[src/rtl/audio_pkg.sv]
// Shared types and widths for the I2S codec port: the default sample width,
// the RX state encoding and the bit-counter width.
package audio_pkg;

    localparam int DEF_DATA_W = 24;

    function automatic int cnt_w(input int dw);
        return $clog2(dw + 1);
    endfunction

    localparam int CNT_W = cnt_w(DEF_DATA_W);

    typedef enum logic [1:0] {
        WAIT_EDGE = 2'd0,
        SKIP      = 2'd1,
        SHIFT     = 2'd2,
        PAD       = 2'd3
    } rx_state_e;

endpackage

[src/rtl/i2s_edge_sync.sv]
// Multi-stage synchroniser for one codec clock line, with single-cycle
// rise/fall strobes generated from the synchronised level.
module i2s_edge_sync #(
    parameter int SYNC_STAGES = 2
) (
    input  logic clk,
    input  logic rst_n,
    input  logic din,
    output logic level,
    output logic rise,
    output logic fall
);

    logic [SYNC_STAGES-1:0] sync_q, sync_d;
    logic                   prev_q, prev_d;

    always_comb begin
        sync_d = {sync_q[SYNC_STAGES-2:0], din};
        prev_d = sync_q[SYNC_STAGES-1];
    end

    always_ff @(posedge clk or negedge rst_n) begin
        if (!rst_n) begin
            sync_q <= '0;
            prev_q <= 1'b0;
        end else begin
            sync_q <= sync_d;
            prev_q <= prev_d;
        end
    end

    assign level = sync_q[SYNC_STAGES-1];
    assign rise  = level & ~prev_q;
    assign fall  = ~level & prev_q;

endmodule

[src/rtl/i2s_codec_port.sv]
// I2S port in the CLOCK_50 domain: ADC deserialiser and DAC serialiser with a
// one-entry holding register. Define I2S_LOOPBACK_EN to feed ADC samples to the DAC.
module i2s_codec_port
    import audio_pkg::*;
#(
    parameter int DATA_W      = DEF_DATA_W,
    parameter int SYNC_STAGES = 2
) (
    input  logic              CLOCK,
    input  logic              RESET,
    input  logic              AUD_BCLK,
    input  logic              AUD_ADCLRCK,
    input  logic              AUD_ADCDAT,
    input  logic              AUD_DACLRCK,
    output logic              AUD_DACDAT,
    output logic [DATA_W-1:0] adc_left,
    output logic [DATA_W-1:0] adc_right,
    output logic              adc_valid,
    input  logic [DATA_W-1:0] dac_left,
    input  logic [DATA_W-1:0] dac_right,
    input  logic              dac_valid,
    output logic              dac_ready,
    output logic              dac_underrun,
    output logic [1:0]        rx_state_dbg
);

    localparam int            CW       = cnt_w(DATA_W);
    localparam logic [CW-1:0] CNT_FULL = CW'(DATA_W);

    logic bclk_lvl, bclk_rise, bclk_fall;
    logic adc_lr, adc_lr_rise, adc_lr_fall;
    logic dac_lr, dac_lr_rise, dac_lr_fall;
    logic unused_strobes;

    i2s_edge_sync #(.SYNC_STAGES(SYNC_STAGES)) u_bclk_sync (
        .clk(CLOCK), .rst_n(RESET), .din(AUD_BCLK),
        .level(bclk_lvl), .rise(bclk_rise), .fall(bclk_fall));
    i2s_edge_sync #(.SYNC_STAGES(SYNC_STAGES)) u_adclrck_sync (
        .clk(CLOCK), .rst_n(RESET), .din(AUD_ADCLRCK),
        .level(adc_lr), .rise(adc_lr_rise), .fall(adc_lr_fall));
    i2s_edge_sync #(.SYNC_STAGES(SYNC_STAGES)) u_daclrck_sync (
        .clk(CLOCK), .rst_n(RESET), .din(AUD_DACLRCK),
        .level(dac_lr), .rise(dac_lr_rise), .fall(dac_lr_fall));

    // LRCK levels are compared at BCLK edges instead of using their own strobes.
    assign unused_strobes = ^{bclk_lvl, adc_lr_rise, adc_lr_fall, dac_lr_rise, dac_lr_fall};

    // Data line gets the same depth as BCLK so bits line up with the bclk_rise strobe.
    logic [SYNC_STAGES-1:0] adcdat_sync_q, adcdat_sync_d;
    logic                   adc_dat;
    assign adc_dat = adcdat_sync_q[SYNC_STAGES-1];

    rx_state_e         rx_state_q, rx_state_d;
    logic              rx_chan_q, rx_chan_d, rx_lr_q, rx_lr_d, rx_primed_q, rx_primed_d;
    logic              have_left_q, have_left_d, pair_done_q, pair_done_d;
    logic              adc_valid_q, adc_valid_d, word_end;
    logic [CW-1:0]     rx_cnt_q, rx_cnt_d, rx_bit_idx;
    logic [DATA_W-1:0] left_shift_q, left_shift_d, right_shift_q, right_shift_d;
    logic [DATA_W-1:0] adc_left_q, adc_left_d, adc_right_q, adc_right_d;

    logic              tx_lr_q, tx_lr_d, tx_primed_q, tx_primed_d, dacdat_q, dacdat_d;
    logic              underrun_q, underrun_d, hold_full_q, hold_full_d, tx_load, accept;
    logic [CW-1:0]     tx_cnt_q, tx_cnt_d;
    logic [DATA_W-1:0] tx_shift_q, tx_shift_d, tx_right_q, tx_right_d;
    logic [DATA_W-1:0] hold_left_q, hold_left_d, hold_right_q, hold_right_d;
    logic [DATA_W-1:0] load_left, load_right;
    logic              load_empty;

`ifdef I2S_LOOPBACK_EN
    assign load_left  = adc_left_q;
    assign load_right = adc_right_q;
    assign load_empty = 1'b0;
    assign dac_ready  = 1'b0;
`else
    assign load_left  = hold_full_q ? hold_left_q  : '0;
    assign load_right = hold_full_q ? hold_right_q : '0;
    assign load_empty = ~hold_full_q;
    assign dac_ready  = ~hold_full_q;
`endif

    assign rx_bit_idx = rx_cnt_q - CW'(1);

    always_comb begin
        adcdat_sync_d = {adcdat_sync_q[SYNC_STAGES-2:0], AUD_ADCDAT};
        rx_state_d    = rx_state_q;
        rx_chan_d     = rx_chan_q;
        rx_cnt_d      = rx_cnt_q;
        rx_lr_d       = rx_lr_q;
        rx_primed_d   = rx_primed_q;
        left_shift_d  = left_shift_q;
        right_shift_d = right_shift_q;
        have_left_d   = have_left_q;
        adc_left_d    = adc_left_q;
        adc_right_d   = adc_right_q;
        pair_done_d   = 1'b0;
        adc_valid_d   = pair_done_q;
        word_end      = 1'b0;
        if (bclk_rise) begin
            rx_lr_d     = adc_lr;
            rx_primed_d = 1'b1;
            if (rx_primed_q && (adc_lr != rx_lr_q)) begin
                // Cut-short words still count; they are left-aligned by construction.
                word_end   = (rx_state_q == SHIFT);
                rx_state_d = SKIP;
                rx_chan_d  = adc_lr;
                rx_cnt_d   = CNT_FULL;
                if (adc_lr) right_shift_d = '0;
                else        left_shift_d  = '0;
            end else if ((rx_state_q == SKIP || rx_state_q == SHIFT) && rx_cnt_q != '0) begin
                if (rx_chan_q) right_shift_d[rx_bit_idx] = adc_dat;
                else           left_shift_d[rx_bit_idx]  = adc_dat;
                rx_cnt_d   = rx_bit_idx;
                rx_state_d = (rx_cnt_q == CW'(1)) ? PAD : SHIFT;
                word_end   = (rx_cnt_q == CW'(1));
            end
        end
        if (word_end) begin
            if (!rx_chan_q) begin
                have_left_d = 1'b1;
            end else if (have_left_q) begin
                adc_left_d  = left_shift_q;
                adc_right_d = right_shift_d;
                pair_done_d = 1'b1;
            end
        end
    end

    always_comb begin
        tx_lr_d      = tx_lr_q;
        tx_primed_d  = tx_primed_q;
        tx_cnt_d     = tx_cnt_q;
        tx_shift_d   = tx_shift_q;
        tx_right_d   = tx_right_q;
        dacdat_d     = dacdat_q;
        underrun_d   = 1'b0;
        tx_load      = 1'b0;
        hold_full_d  = hold_full_q;
        hold_left_d  = hold_left_q;
        hold_right_d = hold_right_q;
        if (bclk_fall) begin
            tx_lr_d     = dac_lr;
            tx_primed_d = 1'b1;
            if (tx_primed_q && (dac_lr != tx_lr_q)) begin
                tx_cnt_d = CNT_FULL;
                if (!dac_lr) begin
                    tx_load    = 1'b1;
                    tx_shift_d = load_left;
                    tx_right_d = load_right;
                    underrun_d = load_empty;
                end else begin
                    tx_shift_d = tx_right_q;
                end
            end else if (tx_cnt_q != '0) begin
                dacdat_d   = tx_shift_q[DATA_W-1];
                tx_shift_d = {tx_shift_q[DATA_W-2:0], 1'b0};
                tx_cnt_d   = tx_cnt_q - CW'(1);
            end else begin
                dacdat_d = 1'b0;
            end
        end
        // Accept wins over load, so a pair offered on the load cycle is kept.
        accept = dac_valid & dac_ready;
        if (tx_load) hold_full_d = 1'b0;
        if (accept) begin
            hold_full_d  = 1'b1;
            hold_left_d  = dac_left;
            hold_right_d = dac_right;
        end
    end

    always_ff @(posedge CLOCK or negedge RESET) begin
        if (!RESET) begin
            adcdat_sync_q <= '0;
            rx_state_q    <= WAIT_EDGE;
            rx_chan_q     <= 1'b0;
            rx_cnt_q      <= '0;
            rx_lr_q       <= 1'b0;
            rx_primed_q   <= 1'b0;
            left_shift_q  <= '0;
            right_shift_q <= '0;
            have_left_q   <= 1'b0;
            adc_left_q    <= '0;
            adc_right_q   <= '0;
            pair_done_q   <= 1'b0;
            adc_valid_q   <= 1'b0;
            tx_lr_q       <= 1'b0;
            tx_primed_q   <= 1'b0;
            tx_cnt_q      <= '0;
            tx_shift_q    <= '0;
            tx_right_q    <= '0;
            dacdat_q      <= 1'b0;
            underrun_q    <= 1'b0;
            hold_full_q   <= 1'b0;
            hold_left_q   <= '0;
            hold_right_q  <= '0;
        end else begin
            adcdat_sync_q <= adcdat_sync_d;
            rx_state_q    <= rx_state_d;
            rx_chan_q     <= rx_chan_d;
            rx_cnt_q      <= rx_cnt_d;
            rx_lr_q       <= rx_lr_d;
            rx_primed_q   <= rx_primed_d;
            left_shift_q  <= left_shift_d;
            right_shift_q <= right_shift_d;
            have_left_q   <= have_left_d;
            adc_left_q    <= adc_left_d;
            adc_right_q   <= adc_right_d;
            pair_done_q   <= pair_done_d;
            adc_valid_q   <= adc_valid_d;
            tx_lr_q       <= tx_lr_d;
            tx_primed_q   <= tx_primed_d;
            tx_cnt_q      <= tx_cnt_d;
            tx_shift_q    <= tx_shift_d;
            tx_right_q    <= tx_right_d;
            dacdat_q      <= dacdat_d;
            underrun_q    <= underrun_d;
            hold_full_q   <= hold_full_d;
            hold_left_q   <= hold_left_d;
            hold_right_q  <= hold_right_d;
        end
    end

    assign AUD_DACDAT   = dacdat_q;
    assign adc_left     = adc_left_q;
    assign adc_right    = adc_right_q;
    assign adc_valid    = adc_valid_q;
    assign dac_underrun = underrun_q;
    assign rx_state_dbg = rx_state_q;

endmodule
[config.mk]
export PLATFORM = ihp-sg13g2
export DESIGN_NAME = i2s_codec_port
export DESIGN_NICKNAME = d
export VERILOG_FILES = /design/src/rtl/audio_pkg.sv /design/src/rtl/i2s_edge_sync.sv /design/src/rtl/i2s_codec_port.sv
export SDC_FILE = /design/constraint.sdc
export NUM_CORES = 1
export LEC_CHECK = 0
export BUFFER_PORTS_ARGS = -buffer_cell sg13g2_buf_2
export CORE_MARGIN = 20
export CORE_UTILIZATION = 53
export CTS_CLUSTER_DIAMETER = 50
export DETAILED_ROUTE_END_ITERATION = 8
export HOLD_SLACK_MARGIN = 0.08
export PLACE_DENSITY = 0.86
export SLEW_MARGIN = 20
export SYNTH_ARGS = -nofsm -noshare
export SYNTH_HDL_FRONTEND = slang
export SYNTH_SLANG_ARGS = --single-unit
[constraint.sdc]
create_clock -name CLOCK -period 1.2 [get_ports CLOCK]
set_input_delay 0.24 -clock CLOCK [delete_from_list [all_inputs] [get_ports CLOCK]]
set_output_delay 0.24 -clock CLOCK [all_outputs]
set_load 0.1 [all_outputs]
# After elaboration in Yosys (flattened, before gate mapping)
# Index checks and enable logic that the tools add are counted.
[word_totals] regBits=224 input_bits=55 output_inout_bits=54 elab_cells=105
[op_classes] addsub=2 n_lt_le_gt_ge=2 eq_ne=7 muxes=40 bitwise_logic=9 reduce_logical=18
[ops] op="$mux 24" count=14
[ops] op="$bwmux 24" count=2
[ops] op="$mux 5" count=4
[ops] op="$mux 1" count=17
[ops] op="$reduce_and 2->1" count=5
[ops] op="$reduce_bool 5->1" count=2
[ops] op="$sub 5x1->5 const B" count=2
[ops] op="$lt 5x6->1 const B" count=1
[ops] op="$not 1->1" count=6
[ops] op="$reduce_and 3->1" count=2
[ops] op="$reduce_bool 2->1" count=3
[ops] op="$demux 1 s5" count=1
[ops] op="$eq 5x1->1 const B" count=1
[ops] op="$ge 5x1->1 const B" count=1
[ops] op="$logic_and 1x1->1" count=4
[ops] op="$mux 2" count=2
[ops] op="$reduce_and 4->1" count=1
[ops] op="$and 1x1->1" count=3
[ops] op="$eq 2x1->1 const B" count=1
[ops] op="$eq 2x2->1 const B" count=1
[ops] op="$ne 1x1->1" count=2
[ops] op="$ne 2x1->1 const B" count=1
[ops] op="$ne 2x2->1 const B" count=1
[ops] op="$logic_or 1x1->1" count=1

# Depth between registers and ports, before layout
# Gate-level depths: netlist of the first run.
[logic_depth] ltp_word=10 depth_mapped=9 mapped_depth_nobuf=5

# Hierarchy
# Synthesis of the first run repeated with hierarchy kept, for this count alone.
[unflattened] cells_unflattened=927 area_unflattened_um2=18719.7
[by_module_without_submodules] mod="i2s_codec_port" n_inst=1 cells_per_inst=912 area_per_inst_um2=18224.4 seq_area_each_um2=10630.6
[by_module_without_submodules] mod="i2s_edge_sync" n_inst=3 cells_per_inst=5 area_per_inst_um2=165.1 seq_area_each_um2=147.0

# Least setup slack after synthesis of the first run
# Ideal clock, no wire load.
[synth_path] kind="flip-flop to flip-flop" from="reg rx_state_q[1] (netlist: rx_state_dbg[1])" to="reg left_shift_q[10]" setup_ns=0.128 t_arrival_ns=1.469 required_time_ns=1.072 slack_ns=-0.397 path_stages_with_launch=10 n_path_buf=4 period_less_slack_ns=1.597 path_cell_list="dfrbpq_1 -> buf_2 -> xnor2_1 -> buf_4 -> a21oi_2 -> and4_1 -> buf_2 -> buf_2 -> a22oi_1 -> o21ai_1"
[synth_between] elab_chain_cells=5 word_cells_on_any_way=6 cone_classes="eq/ne: 2; reduce/logical: 4"
[synth_rtl] element="start, declared" line_no="i2s_codec_port.sv:53" rtl="rx_state_e rx_state_q, rx_state_d;"
[synth_rtl] element="start signal, assigned" line_no="i2s_codec_port.sv:198" rtl="rx_state_q <= rx_state_d;"
[synth_rtl] element="$eq 2x1->1 / $eq 2x2->1 (equally long branches)" line_no="i2s_codec_port.sv:109" rtl="end else if ((rx_state_q == SKIP || rx_state_q == SHIFT) && rx_cnt_q != '0) begin"
[synth_rtl] element="$logic_or 1x1->1 (*)" line_no="i2s_codec_port.sv:109"
[synth_rtl] element="$logic_and 1x1->1 (*)" line_no="i2s_codec_port.sv:109"
[synth_rtl] element="$reduce_bool 2->1 (no line) (*)"
[synth_rtl] element="$reduce_and 4->1 (no line) (*)"
[synth_rtl] element="end signal, assigned" line_no="i2s_codec_port.sv:203" rtl="left_shift_q <= left_shift_d;"
[synth_rtl] element="end, declared" line_no="i2s_codec_port.sv:58" rtl="logic [DATA_W-1:0] left_shift_q, left_shift_d, right_shift_q, right_shift_d;"
# Mark *: on every way between the ends. The rest lies on a longest branch, timed or not.
# A chain may end at the register's enable or synchronous reset.

# Worst setup path after layout of the first run
[layout_path] from="reg rx_state_q[0] (netlist: rx_state_dbg[0])" to="reg left_shift_q[2]"
# The elaborated chain is that of the path after synthesis.

==> results of run 1 <==
[worst max-delay path, delay by kind of cell (launching register included)]
kind,cells,cell delay [ns]
buf+inv,1,0.12
compound gates,3,0.41
xor+xnor,1,0.22
simple gates,1,0.32
flops,1,0.21
[kinds of logic (layout without fill, tap and decap cells)]
logic type	Yosys count	in the layout	share of synthesized area (%)
AND/OR/NAND/NOR	284	284	12.85
AO/OA/AOI/OAI	250	250	13.47
XOR/XNOR	5	5	0.3964
buffers and inverters	148	498	6.412
flip-flops	224	224	59.94
multiplexers	70	70	6.937
[state kept, by name (all words and copies together), names as in the netlist, 5 cells and up]
signal and count:
hold_right_q 24, rx_cnt_q 5, tx_right_q 24, right_shift_q 24, tx_cnt_q 5, tx_shift_q 24, left_shift_q 24, adc_left 24
adc_right 24, hold_left_q 24
[repair_timing]
action	CTS	global route
hold buffers	4	0
setup buffers	12	36
resized for setup	62	121
pin swaps	40	65
setup endpoints to repair	145	137
endpoints found under the hold margin	4	0
[how the worst max path moves through the flow]
stage / startpoint / endpoint / slack, ns
after detailed placement: u_bclk_sync.sync_q[1] / adc_right[13] / -0.20
after global routing: rx_state_dbg[0] / adc_right[12] / -0.27
after floorplan: rx_state_dbg[1] / left_shift_q[10] / -0.12
final: rx_state_dbg[0] / left_shift_q[2] / -0.23
after global placement: u_bclk_sync.sync_q[1] / adc_left[6] / -0.13
after CTS: u_adclrck_sync.sync_q[1] / adc_right[7] / -0.08
[layer usage]
metal   track usage (%)  part of all wire (%)
Metal2            25.47                    47
Metal3            14.96                    40
Metal4           0.8589                    12
Metal5                0                  0.25
[final cells by class]
| class | instances | area (sq um) | area share (%) |
|---|---|---|---|
| Sequential cell | 224 | 10990 | 45.69 |
| Inverter | 71 | 404.6 | 1.682 |
| Clock inverter | 4 | 30.84 | 0.1282 |
| Clock buffer | 44 | 1778 | 7.392 |
| Timing Repair Buffer | 379 | 4411 | 18.34 |
| Multi-Input combinational cell | 609 | 6439 | 26.77 |
[cell usage after synthesis, drive strengths merged]
cell    count  area [sq um]
o21ai     126          1143
xnor2       1         14.52
a221oi      8         116.1
nand3      54         489.9
a21oi      47         437.3
inv        71         386.5
or2         3         27.22
a22oi      58         629.2
dfrbpq    224         10970
and2       12         108.9
nand3b      3         38.10
nand2     105         762.0
buf        77         787.4
mux2       70          1270
nor3       16         152.4
nand2b     11         99.79
nor2b       8         72.58
nor4        4         43.55
a21o       11         139.7
and4        2         29.03
or4         1         14.52
nor2       56         413.7
xor2        4         58.06
nand4       7         76.20
and3        2         25.40
[stage by stage]
stage	setup slack, ns	instance area [sq um]
detailed placement	-0.1953	20650
global placement	-0.1287	20640
global route	-0.2749	24060
floorplan	-0.1196	18610
finish	-0.2300	24060
CTS	-0.08153	23000
[where the power goes]
group / total (uW) / internal [uW] / switching [uW]
combinational: 7330 / 2720 / 4610
sequential: 14600 / 13500 / 1130
clock: 7060 / 4740 / 2320
total: 29000 / 20900 / 8050
==> results by group, run 1 <==
Drt
  – Routed wl Metal3: 18.27 mm
  – WL final: 45.45 mm
  – Iter 0 DRT Violations: 767
  – WL/cell: 34.15 um
  – Metal2 WL: 21.50 mm
  – Routed Antenna Nets: 0
  – Drt drc: 0
  – Via density: 7.062
  – Vias: 9399
  – Detailed-router iteration count before antenna repair: 5
  – Metal4 wire len: 5.566 mm

Place
  – DP HPWL: 27.19 mm
  – IO Port Bufs: 108
  – Inst Count DP: 1235
  – GPL Wtd Cong: 0.5322

Timing
  – Worst-Margin Slew: 0.2749 ns
  – Worst Skew: 0.008376 ns
  – Max-fanout violation count: 0
  – Setup TNS: -14.31 ns
  – Min Hold Slack: 0.1397 ns
  – Final setup fails: 105
  – Final Worst Setup Slack: -0.2300 ns
  – Unrepaired setup endpoints after global routing: yes
  – Final Critical Period: 1.430 ns
  – Final worst-path cycle share: 119.2%
  – Final slew viol count: 0
  – Slew Limit Headroom: 89.04%
  – Final Hold Vio Count: 0
  – Highest Clock Rate: 0.6993 GHz

Synthesis
  – Syn Area/Cell: 18.67 sq um
  – Mapped Area: 18310 sq um
  – Synth warn: 1
  – Netlist cell types: 32
  – Seq/Total Area, Yosys: 59.94%
  – Syn nets: 1036
  – Syn Inst Count: 981
  – Yosys reg bits: 224

Power
  – Power Density: 1205 nW/um^2
  – Leakage: 0.8525 uW
  – Max IR drop VDD: 0.02058 V
  – Overall Power: 28990 uW

Global routing
  – Largest net degree at the start of global routing: 9
  – Gr usage total: 10.00%
  – First-pass GRT wire length: 60.31 mm
  – Vias in the first global route: 8580
  – Grt ovf: 0
  – Antenna violations before repair: 0

Floorplan
  – Die W: 225.9 um
  – DIE AREA: 51020 sq um
  – Effective utilization at floorplan: 54.47%
  – Rows: 48
  – Tap cell count: 0
  – Core area: 33620 sq um
  – Die Ht: 225.9 um
  – IO Count: 109

Critical path
  – Worst reg2reg endpoint: left_shift_q[2]
  – Ordered list of cells on the worst path: xnor2_1, a21oi_2, and4_2, buf_8, a22oi_1, o21ai_1
  – RR Startpoint: rx_state_dbg[0]
  – Slowest cell on crit path: and4_2
  – R2r worst-path depth: 6
  – Worst path required time: 1.35 ns
  – Startpoint type of the worst setup path: register
  – CP arrival: 1.58 ns
  – Reg2reg setup slack: -0.23 ns
  – Largest stage delay, worst path: 0.32 ns
  – Largest fanout on the critical path: 6
  – Setup Crit Path Kind: register to register
  – Crit. End Element: register

Clock network
  – Max Buffers Root-to-Sink: 3
  – Root buf cell: buf_8
  – Number of H-tree levels: 3
  – Clk Latency, worst-skew pair: 0.29 ns
  – Clock tree sinks: 224
  – Clock buffer count from CTS: 40
  – CTS clk-pin slew, worst paths: 0.03 ns
  – TritonCTS clock tree: built

Hold path
  – WHS Endpoint: hold_right_q[12]
  – Hold Startpoint: dac_right[12]
  – Min-Delay Path Class: primary input to register
  – Hold Path Stages: 2

Finish
  – # diodes: 0
  – Post-route insts no fill: 1331
  – Ratio of cells with drive above 1 in the final layout: 27.27%
  – Final core utilization: 71.56%
  – Most common cell after layout, fill and taps aside: dfrbpq_1
  – Layout Nets: 1380
  – Layout fillers: 1246
  – Commonest non-fill, non-tap cells in the layout: 214 x dfrbpq_1, 163 x buf_2, 136 x buf_1
  – Syn-to-layout area delta: 31.37%

Run status
  – Violated checks: negative setup slack
  – Status: finished, violations left

Run
  – Max-cap violations: 0
Note: power is estimated with default switching activity, not from simulation.
==> inputs of run 2 (changes only) <==
Settings changed: RECOVER_POWER set to 25.
==> results by group, run 2 (synthesized netlist as in run 1, its figures left out) <==
Finish
  – Commonest non-fill, non-tap cells in the layout: 214 x dfrbpq_1, 155 x buf_2, 151 x buf_1 (was 214 x dfrbpq_1, 163 x buf_2, 136 x buf_1)
  – Syn-to-layout area delta: 30.82% (was 31.37%)
  – Final core utilization: 71.25% (was 71.56%)
  – Finished Cell Area: 23950 sq um (was 24060 sq um)
  – Most common cell after layout, fill and taps aside: dfrbpq_1 (unchanged)
  – Ratio of cells with drive above 1 in the final layout: 26.15% (was 27.27%)
  – Layout fillers: 1267 (was 1246)
  – Layout Nets: 1380 (unchanged)
  – # diodes: 0 (unchanged)

Critical path
  – Worst path required time: 1.34 ns (was 1.35 ns)
  – Largest fanout on the critical path: 6 (unchanged)
  – Setup Crit Path Kind: register to register (unchanged)
  – Startpoint type of the worst setup path: register (unchanged)
  – CP arrival: 1.58 ns (about the same)
  – Crit. End Element: register (unchanged)

Timing
  – Final Worst Setup Slack: -0.2377 ns (was -0.2300 ns)
  – Slew Limit Headroom: 88.97% (was 89.04%)
  – Final worst-path cycle share: 119.8% (was 119.2%)
  – Highest Clock Rate: 0.6956 GHz (was 0.6993 GHz)
  – Worst Skew: 0.007990 ns (was 0.008376 ns)
  – Final Hold Vio Count: 0 (unchanged)
  – Unrepaired setup endpoints after global routing: yes (unchanged)
  – Worst-Margin Slew: 0.2765 ns (was 0.2749 ns)
  – Min Hold Slack: 0.1392 ns (was 0.1397 ns)
  – Final Critical Period: 1.438 ns (was 1.430 ns)
  – Max-fanout violation count: 0 (unchanged)
  – Final setup fails: 123 (was 105)
  – Final slew viol count: 0 (unchanged)
  – Setup TNS: -14.44 ns (was -14.31 ns)

Floorplan
  – Rows: 48 (unchanged)
  – Tap cell count: 0 (unchanged)
  – Core area: 33620 sq um (unchanged)
  – Effective utilization at floorplan: 54.47% (unchanged)
  – Die Ht: 225.9 um (unchanged)
  – IO Count: 109 (unchanged)
  – DIE AREA: 51020 sq um (unchanged)
  – Die W: 225.9 um (unchanged)

Global routing
  – First-pass GRT wire length: 60.31 mm (unchanged)
  – Antenna violations before repair: 0 (unchanged)
  – Grt ovf: 0 (unchanged)
  – Vias in the first global route: 8580 (unchanged)
  – Gr usage total: 10.00% (unchanged)
  – Largest net degree at the start of global routing: 9 (unchanged)

Place
  – IO Port Bufs: 108 (unchanged)
  – DP Area: 20650 sq um (unchanged)
  – GPL Wtd Cong: 0.5322 (unchanged)
  – DP HPWL: 27.19 mm (unchanged)

Clock network
  – TritonCTS clock tree: built (unchanged)
  – Root buf cell: buf_8 (unchanged)
  – Max Buffers Root-to-Sink: 3 (unchanged)
  – CTS clk-pin slew, worst paths: 0.03 ns (about the same)
  – Clock tree sinks: 224 (unchanged)
  – Clock buffer count from CTS: 40 (unchanged)
  – Number of H-tree levels: 3 (unchanged)
  – Clk Latency, worst-skew pair: 0.29 ns (about the same)

Drt
  – Routed wl Metal3: 18.30 mm (was 18.27 mm)
  – Metal4 wire len: 5.353 mm (was 5.566 mm)
  – Iter 0 DRT Violations: 762 (was 767)
  – WL/cell: 34.19 um (was 34.15 um)
  – Detailed-router iteration count before antenna repair: 5 (unchanged)
  – WL final: 45.51 mm (was 45.45 mm)
  – Routed Antenna Nets: 0 (unchanged)
  – Vias: 9432 (was 9399)
  – Metal2 WL: 21.73 mm (was 21.50 mm)
  – Top routing layer used: Metal5 (unchanged)
  – Via density: 7.086 (was 7.062)
  – Drt drc: 0 (unchanged)

Hold path
  – Min-Delay Path Class: primary input to register (unchanged)

Power
  – Leakage: 0.8525 uW (about the same)
  – Overall Power: 28980 uW (was 28990 uW)
  – Power Density: 1210 nW/um^2 (was 1205 nW/um^2)
  – Max IR drop VDD: 0.02052 V (was 0.02058 V)

Run status
  – Violated checks: negative setup slack (unchanged)
  – Status: finished, violations left (unchanged)

Run
  – Max-cap violations: 0 (unchanged)
-- run 2: cell count changes in the layout (fill, tap and decap cells not counted) --
cell,delta
buf_8,-4
buf_4,-3
buf_2,-8
buf_1,+15
-- run 2: timing repair --
action                     in CTS  in global routing
hold endpoints to repair        4                  0
setup buffers                  12                 36
pin swaps                      40                 65
setup endpoints to repair     145                137
resized for setup              62                121
hold buffers                    4                  0
-- run 2: final cells by class --
cell class | instances | area [sq um] | area share, %
clock buffer | 44 | 1778 | 7.423
clock inverter | 4 | 30.84 | 0.1288
inverter | 71 | 404.6 | 1.689
multi-input combinational | 609 | 6439 | 26.88
sequential | 224 | 10990 | 45.89
timing repair buffer | 379 | 4309 | 17.99
-- run 2: critical path, stage by stage (launching register included) --
cell and delay, ns:
dfrbpq_2 0.21, xnor2_1 0.22, a21oi_2 0.22, and4_2 0.32, buf_8 0.12, a22oi_1 0.10
o21ai_1 0.10
-- run 2: layer usage --
metal | GRT usage, % | up-vias
Metal5 | 0 | -
Metal1 | - | 4264
Metal3 | 14.96 | 702
Metal4 | 0.8589 | 32
Metal2 | 25.47 | 4434
-- run 2: path summary, 6_finish.rpt --
path                       slack, ns            start  cells after the start         endpoint
max in group asynchronous      -0.01            RESET                      5  hold_right_q[1]
setup / recovery               -0.24  rx_state_dbg[0]                      6  left_shift_q[2]
min in group asynchronous       0.33            RESET                      1    adc_right[16]
hold reg to reg                 0.19      adc_valid_d                      0        adc_valid
setup reg to reg               -0.24  rx_state_dbg[0]                      6  left_shift_q[2]
hold / removal                  0.14     dac_right[4]                      2  hold_right_q[4]
-- run 2: per-stage QoR --
stage / std cells / setup WS (ns)
finish: 1331 / -0.2377
CTS: 1298 / -0.08153
global route: 1331 / -0.2749
floorplan: 981 / -0.1196
detailed placement: 1235 / -0.1953
global placement: 1233 / -0.1287
-- run 2: where the power goes --
part           internal [uW]  total, uW  switching [uW]
registers              13500      14600            1130
logic                   2700       7320            4610
clock network           4740       7050            2320
==> inputs of run 3 (changes only) <==
Settings changed: MAX_ROUTING_LAYER set to Metal4.
==> results by group, run 3 (synthesized netlist as in run 1, its figures left out) <==
Floorplan
  – Rows: 48 (unchanged)
  – Tap cell count: 0 (unchanged)
  – Core area: 33620 sq um (unchanged)
  – Effective utilization at floorplan: 54.47% (unchanged)
  – IO Count: 109 (unchanged)
  – DIE AREA: 51020 sq um (unchanged)
  – Die W: 225.9 um (unchanged)
  – Die Ht: 225.9 um (unchanged)

Timing
  – Worst-Margin Slew: 0.2671 ns (was 0.2765 ns)
  – Final Worst Setup Slack: -0.2526 ns (was -0.2377 ns)
  – Final slew viol count: 0 (unchanged)
  – Max-fanout violation count: 0 (unchanged)
  – Unrepaired setup endpoints after global routing: yes (unchanged)
  – Final Critical Period: 1.453 ns (was 1.438 ns)
  – Slew Limit Headroom: 89.35% (was 88.97%)
  – Final worst-path cycle share: 121.1% (was 119.8%)
  – Final Hold Vio Count: 0 (unchanged)
  – Final setup fails: 126 (was 123)
  – Worst Skew: 0.009223 ns (was 0.007990 ns)
  – Highest Clock Rate: 0.6884 GHz (was 0.6956 GHz)

Critical path
  – CP arrival: 1.60 ns (was 1.58 ns)
  – Crit. End Element: register (unchanged)
  – RR Startpoint: rx_lr_q (was rx_state_dbg[0])
  – Largest stage delay, worst path: 0.24 ns (was 0.32 ns)
  – Slowest cell on crit path: or4_1 (was and4_2)
  – Largest fanout on the critical path: 7 (was 6)
  – R2r worst-path depth: 10 (was 6)
  – Worst path required time: 1.35 ns (was 1.34 ns)
  – Worst reg2reg endpoint: adc_right[7] (was left_shift_q[2])
  – Crit. Startpoint: rx_lr_q (was rx_state_dbg[0])
  – Reg2reg setup slack: -0.25 ns (was -0.24 ns)
  – Ordered list of cells on the worst path: xor2_1, buf_2, buf_1, a22oi_1, or4_1, buf_8, buf_16, buf_16, a21oi_2, a22oi_1 (was xnor2_1, a21oi_2, and4_2, buf_8, a22oi_1, o21ai_1)
  – Startpoint type of the worst setup path: register (unchanged)
  – Setup Crit Path Kind: register to register (unchanged)
  – Setup crit end: adc_right[7] (was left_shift_q[2])

Clock network
  – Clk Latency, worst-skew pair: 0.29 ns (about the same)
  – Clock tree sinks: 224 (unchanged)
  – Clock buffer count from CTS: 40 (unchanged)
  – TritonCTS clock tree: built (unchanged)
  – Root buf cell: buf_8 (unchanged)
  – CTS clk-pin slew, worst paths: 0.03 ns (about the same)
  – Max Buffers Root-to-Sink: 3 (unchanged)
  – Number of H-tree levels: 3 (unchanged)

Place
  – GPL Wtd Cong: 0.6622 (was 0.5322)
  – IO Port Bufs: 108 (unchanged)
  – DP Area: 20650 sq um (unchanged)
  – DP HPWL: 27.19 mm (unchanged)

Drt
  – WL final: 45.96 mm (was 45.51 mm)
  – Detailed-router iteration count before antenna repair: 5 (unchanged)
  – Routed Antenna Nets: 0 (unchanged)
  – Vias: 9525 (was 9432)
  – WL/cell: 34.58 um (was 34.19 um)
  – Iter 0 DRT Violations: 764 (was 762)
  – Drt drc: 0 (unchanged)
  – Via density: 7.167 (was 7.086)

Finish
  – Ratio of cells with drive above 1 in the final layout: 26.41% (was 26.15%)
  – Most common cell after layout, fill and taps aside: dfrbpq_1 (unchanged)
  – # diodes: 0 (unchanged)
  – Finished Cell Area: 23970 sq um (was 23950 sq um)
  – Register area: 11000 sq um (was 10990 sq um)
  – Syn-to-layout area delta: 30.92% (was 30.82%)
  – Layout Nets: 1378 (was 1380)
  – Layout fillers: 1246 (was 1267)
  – Commonest non-fill, non-tap cells in the layout: 210 x dfrbpq_1, 153 x buf_2, 150 x buf_1 (was 214 x dfrbpq_1, 155 x buf_2, 151 x buf_1)
  – Area of the multi-input gates: 6439 sq um (unchanged)

Global routing
  – Antenna violations before repair: 0 (unchanged)
  – Largest net degree at the start of global routing: 9 (unchanged)
  – Grt ovf: 0 (unchanged)
  – Gr usage total: 13.90% (was 10.00%)
  – First-pass GRT wire length: 60.54 mm (was 60.31 mm)
  – Vias in the first global route: 8613 (was 8580)

Run
  – Max-cap violations: 0 (unchanged)

Power
  – Overall Power: 29010 uW (was 28980 uW)
  – Max IR drop VDD: 0.02063 V (was 0.02052 V)
  – Leakage: 0.8584 uW (was 0.8525 uW)
  – Power Density: 1210 nW/um^2 (about the same)

Run status
  – Violated checks: negative setup slack (unchanged)
  – Status: finished, violations left (unchanged)

Hold path
  – Min-Delay Path Class: primary input to register (unchanged)
## run 3: repair_timing
item	4_1_cts	5_1_grt
pin swaps	40	63
setup buffers	12	34
endpoints found under the hold margin	4	0
hold buffers	4	0
setup endpoints to repair	145	138
gates resized for setup	62	126
## run 3: power breakdown
group / internal, uW / switching [uW] / total (uW)
Combinational: 2700 / 4650 / 7350
Clock: 4740 / 2310 / 7050
Sequential: 13500 / 1120 / 14600
## run 3: critical path, delay by kind of cell, from the launching register on
kind	cells	cell delay, ns
buffers and inverters	5	0.51
AOI/OAI and AO/OA	3	0.25
and+or+nand+nor	1	0.24
DFF	1	0.19
xor gates and xnor gates	1	0.12
## run 3: cell type report
cell class	instances	area share [%]
flip-flops and latches	224	45.88
clock inverters	4	0.1287
clock buffers	44	7.417
inverters	71	1.688
multi-input cells	609	26.86
repair buffers	377	18.02
## run 3: stage by stage
step | util, % | instances | hold slack (ns) | setup WS, ns | setup TNS (ns)
after global placement | 61.38 | 1233 | 0.1854 | -0.1287 | -5.547
after detailed placement | 61.43 | 1235 | 0.1868 | -0.1953 | -8.778
final | 71.31 | 1329 | 0.1407 | -0.2526 | -16.02
after global routing | 71.31 | 1329 | 0.1124 | -0.3010 | -22.83
after CTS | 68.43 | 1298 | 0.1062 | -0.08153 | -3.585
after floorplan | - | 981 | 0.1836 | -0.1196 | -4.329
## run 3: worst min path at each step
stage                        startpoint                  endpoint  cells past startpoint
2_1_floorplan               adc_valid_d                 adc_valid                      0
3_3_place_gp           adcdat_sync_q[0]          adcdat_sync_q[1]                      0
3_5_place_dp   u_daclrck_sync.sync_q[0]  u_daclrck_sync.sync_q[1]                      0
4_1_cts                       dac_valid               hold_full_q                      3
5_1_grt                   dac_right[17]          hold_right_q[17]                      2
6_report                  dac_right[12]          hold_right_q[12]                      2
## run 3: per-layer routing
metal   share of wire [%]  wire length (um)  GRT usage (%)
Metal3                 40             18180          14.92
Metal4                 13              6042         0.8589
Metal2                 47             21740          25.64
Metal5                  0                 0              -
